===== src/rtl/md_pad6.sv =====
// Six-button controller pad emulation: tracks TH handshake phases from the
// console port and presents the matching active-low button row on the data pins.
module md_pad6 #(
    parameter int SIX_BUTTON = 1,
    parameter int TIMEOUT    = 86000
) (
    input  logic        MCLK,
    input  logic        RESET,
    input  logic [6:0]  PORT_i,
    input  logic [6:0]  PORT_d,
    input  logic [11:0] BTN,
    output logic [6:0]  PAD_o,
    output logic [6:0]  PAD_d,
    output logic [2:0]  PHASE
);

    localparam logic [16:0] IDLE_MAX = 17'(TIMEOUT);

    logic        th_eff_s;
    logic        sync0_q;
    logic        sync1_q;
    logic        th_edge_s;
    logic        timeout_s;
    logic [2:0]  phase_q;
    logic [2:0]  phase_d;
    logic [16:0] idle_q;
    logic [16:0] idle_d;
    logic [11:0] btn_n_s;
    logic [5:0]  row_s;
    logic [6:0]  pad_q;
    logic [6:0]  pad_d;
    logic        unused_s;

    // An undriven TH line floats high through the console pull-up.
    assign th_eff_s  = PORT_d[6] ? 1'b1 : PORT_i[6];
    assign th_edge_s = sync0_q ^ sync1_q;
    assign timeout_s = (idle_q == IDLE_MAX);
    assign btn_n_s   = ~BTN;
    assign unused_s  = ^{PORT_i[5:0], PORT_d[5:0]};

    // TH synchronizer; the older stage doubles as the previous level for edge detection.
    always_ff @(posedge MCLK or posedge RESET) begin
        if (RESET) begin
            sync0_q <= 1'b1;
            sync1_q <= 1'b1;
        end else begin
            sync0_q <= th_eff_s;
            sync1_q <= sync0_q;
        end
    end

    // Phase advance and idle timeout; an edge beats a coincident timeout.
    always_comb begin
        phase_d = phase_q;
        idle_d  = idle_q;
        if (th_edge_s) begin
            idle_d = 17'd0;
            if (SIX_BUTTON != 0) begin
                phase_d = phase_q + 3'd1;
            end else begin
                phase_d = 3'd0;
            end
        end else if (timeout_s) begin
            phase_d = 3'd0;
        end else begin
            idle_d = idle_q + 17'd1;
        end
    end

    // Phase and idle counter registers.
    always_ff @(posedge MCLK or posedge RESET) begin
        if (RESET) begin
            phase_q <= 3'd0;
            idle_q  <= 17'd0;
        end else begin
            phase_q <= phase_d;
            idle_q  <= idle_d;
        end
    end

    // Row select: TH level picks the half, phase picks the extended rows.
    always_comb begin
        row_s = {btn_n_s[6], btn_n_s[5], btn_n_s[3], btn_n_s[2], btn_n_s[1], btn_n_s[0]};
        if (sync1_q) begin
            if (phase_q == 3'd6) begin
                row_s = {1'b1, 1'b1, btn_n_s[11], btn_n_s[8], btn_n_s[9], btn_n_s[10]};
            end else begin
                row_s = {btn_n_s[6], btn_n_s[5], btn_n_s[3], btn_n_s[2], btn_n_s[1], btn_n_s[0]};
            end
        end else begin
            case (phase_q)
                3'd5:    row_s = {btn_n_s[7], btn_n_s[4], 4'b0000};
                3'd7:    row_s = {btn_n_s[7], btn_n_s[4], 4'b1111};
                default: row_s = {btn_n_s[7], btn_n_s[4], 2'b00, btn_n_s[1], btn_n_s[0]};
            endcase
        end
        pad_d = {1'b1, row_s};
    end

    // Output flop; reset presents all buttons released.
    always_ff @(posedge MCLK or posedge RESET) begin
        if (RESET) begin
            pad_q <= 7'h7F;
        end else begin
            pad_q <= pad_d;
        end
    end

    assign PAD_o = pad_q;
    assign PAD_d = 7'b1000000;
    assign PHASE = phase_q;

endmodule


===== config.mk =====
export PLATFORM = asap7
export DESIGN_NAME = md_pad6
export DESIGN_NICKNAME = d
export VERILOG_FILES = /design/src/rtl/md_pad6.sv
export SDC_FILE = /design/constraint.sdc
export NUM_CORES = 1
export LEC_CHECK = 0
export BUFFER_PORTS_ARGS = -buffer_cell BUFx3_ASAP7_75t_R
export CORE_ASPECT_RATIO = 1.1
export CORE_MARGIN = 1
export CORE_UTILIZATION = 39
export CORNER = TC
export CTS_BUF_LIST = BUFx8_ASAP7_75t_R
export CTS_CLUSTER_SIZE = 25
export DETAILED_ROUTE_END_ITERATION = 10
export MAX_ROUTING_LAYER = M5
export PLACE_DENSITY = 0.69
export SLEW_MARGIN = 20
export SYNTH_ARGS = -nofsm -noshare
export SYNTH_HDL_FRONTEND = slang
export SYNTH_SLANG_ARGS = --single-unit

===== constraint.sdc =====
# times in ps, capacitances in fF
create_clock -name MCLK -period 320 [get_ports MCLK]
set_input_delay 64 -clock MCLK [delete_from_list [all_inputs] [get_ports MCLK]]
set_output_delay 64 -clock MCLK [all_outputs]
set_load 5 [all_outputs]

==> impl_results.md <==
- Final Hold Viols: 0
- Yosys reg bits: 28
- Min-delay worst type: in2reg
- Top-count cell post-synth: DFFASRHQNx1
- Antenna viol nets, final: 0
- Static Leak: 0.0177 uW
- H-tree Lvls: 1
- Routed wire length: 375 um
- Crit Path Category: reg2out
- Area share of the largest cell type after synthesis: 0.477
- Max incr delay on CP: 89 ps
- Cts hold-fix bufs: 0
- TritonCTS Sinks: 28
- Synth Warn #: 1
- Vias in the first global route: 1423
- ANT cells: 0
- Die X-Extent: 9.20 um
- Crit. Startpoint: PHASE[0]$_DFFE_PP0P_
- Routed M4 length: 15 um
- CP bufs+invs: 2
- DR WL/cell: 1.42 um
- Max rail drop VDD: 2.70 mV
- Sequential power share: 0.372
- Largest family of logic cells by synthesized area: simple AND/OR/NAND/NOR gates
- Latest clock arrival within the worst-skew pair: 47 ps
- Crit share post-route: 0.859
- Post-synthesis xor/xnor area fraction: 0.0289
- Cell count after synthesis: 154
- Internal cell power: 177 uW
- Max Fanout on Critical Path: 9
- Status: finished, final reports clean
- # IOs: 45
- Clock buffer depth: 2
- Simple logic cell fraction of the synthesized area: 0.271
- GPL Wtd Cong: 0.532
- FF-to-FF path depth: 4
- Switch share: 0.380
- Die span in y: 9.92 um
- GRT overflow: 0
- Compound-Gate Fraction of Synth Area: 0.140
- Slew Viols, Final: 0
- Clock power frac: 0.231
- Switching power: 108 uW
- M3 wire length: 180 um
- # rows: 29
- Port Buffers: 24
- Max-cap viol count: 0
- Largest net degree at the start of global routing: 22
- Share of cells above drive strength 1: 0.296
- Total Neg Setup Slack: 0 ps
- Synth Flop Type: DFFASRHQNx1
- Nets: 235
- Synth top cells by count: 28 x DFFASRHQNx1, 15 x INVx1, 13 x BUFx2
- Post-synth ARST share: 1.00
- Cell Area, Synth: 22.2 um^2
- FMAX: 3.64 GHz
- Critical Path, Cell by Cell: INVx1 > BUFx3
- Sequential fraction of the synthesis area: 0.477
- Detail Placement HPWL: 283 um
- Initial Util: 0.398
- FILL cells: 304
- Worst Clk Skew: 2.91 ps
- WP data required: 256 ps
- CP endpoint kind: output pin
- Library cells used by synthesis: 28
- Setup bufs post-CTS: 0
- Cell family contributing the most delay on the critical path: flip-flops
- M2 wire length: 159 um
- DR pass1 iterations: 3
- Critical path's slowest cell: DFFASRHQNx1
- Routed vias/inst: 5.67
- Multi-input logic area: 9.78 um^2
- Post-synth top area cell: DFFASRHQNx1
- DR vias: 1498
- Post-Place Cells: 260
- CTS tree: done
- DR iter-0 viols: 66
- Critical Path Source Type: flop
- Root Driver: BUFx8
- Worst Path Arrival: 211 ps
- Post-cts resize count: 0
- Adder-Cell Fraction of Synth Area: 0
- Core Region: 55.8 um^2
- Cts bufs inserted: 3
- Synth area leaders: DFFASRHQNx1 48%, AND3x1 4.3%, NAND2x1 4.3%
- Drt drc: 0
- Area growth from synthesis to layout: 23.1%
- Synth Area per Inst: 0.144 um^2
- Part of the power in combinational logic: 0.397
- CTS clk-pin slew, worst paths: 19 ps
- Die footprint: 91.2 um^2
- Stages on the worst setup path: 2
- Hold Crit Depth: 2
- Worst slew pin tran: 161 ps
- All-Layer GR Usage: 0.0681
- R2R setup slack: 52 ps
- Slew margin rel.: 0.496
- Hold path start: BTN[7]
- Pwr dens: 10400 nW/um^2
- FF/Latch Area: 10.6 um^2
- First-pass GRT wire length: 627 um
- Tmin final: 275 ps
- Reg2reg start: idle_q[2]$_DFFE_PP0P_
- WHS: 22.7 ps
- Unrepaired setup endpoints after global routing: no
- # setup viols final: 0
- Final cell count without fillers: 264
[metal layers]
layer | track usage | part of all wire | up-vias
M3 | 0.0997 | 0.48 | 55
M4 | 0.00972 | 0.040 | 20
M7 | - | 0 | -
M6 | - | 0 | 0
M1 | - | - | 588
M2 | 0.119 | 0.42 | 835
M5 | 0.0280 | 0.051 | 0
[state kept, by name, indices dropped and copies added (netlist names)]
| name | flops |
|---|---|
| sync0_q | 1 |
| PAD_o | 6 |
| idle_q | 17 |
| sync1_q | 1 |
| PHASE | 3 |
[kinds of logic (layout without fill, tap and decap cells)]
group           count (synthesis)  count (layout)
buf+inv                        29              47
xor+xnor                        4               4
other cells                     2              36
simple gates                   64              64
flops                          28              28
compound gates                 27              27
[path summary, 6_finish.rpt]
check / to
worst max-delay path: PHASE[0]
worst min-delay path: PAD_o[5]$_DFF_PP1_
worst max register to register: idle_q[16]$_DFFE_PP0P_
worst min register to register: sync1_q$_DFF_PP1_
max in group asynchronous: idle_q[5]$_DFFE_PP0P_
min in group asynchronous: idle_q[2]$_DFFE_PP0P_
[cell usage in the layout (no fill, tap or decap), types with 6 or more instances in the layout]
cell type    netlist  final
TIEHIx1            1     30
DFFASRHQNx1       28     28
BUFx3              0     28
INVx1             15     15
NAND2x1           11     11
AND3x1            11     11
OR4x1              8      8
AND2x2             8      8
AO21x1             8      8
OAI21x1            6      6
TIELOx1            1      6
[per-stage QoR]
step           worst slack, ps  power (uW)  utilization  area [um^2]
6_report                  45.1         286        0.490         27.4
5_1_grt                   38.5         296        0.490         27.4
4_1_cts                   43.5         289        0.490         27.4
3_5_place_dp              48.8         223        0.480         26.8
3_3_place_gp              51.2         222        0.480         26.8
2_1_floorplan             63.9         196            -         23.7
[power groups by stage]
stage	combinational, uW	clock [uW]	sequential (uW)
floorplan	89.3	0	107
global placement	114	0	108
detailed placement	114	0	109
CTS	114	67.7	106
global route	119	69.8	107
finish	114	66.0	106
[layout make-up]
cell class              instances  share of cell area
flip-flops and latches         28               0.388
well taps                      58              0.0618
clock buffers                   3              0.0192
inverters                      15              0.0240
repair buffers                 28              0.0895
tie cells                      36              0.0575
multi-input cells              95               0.357
clock inverters                 1             0.00266
(Power assumes the default switching activity.)
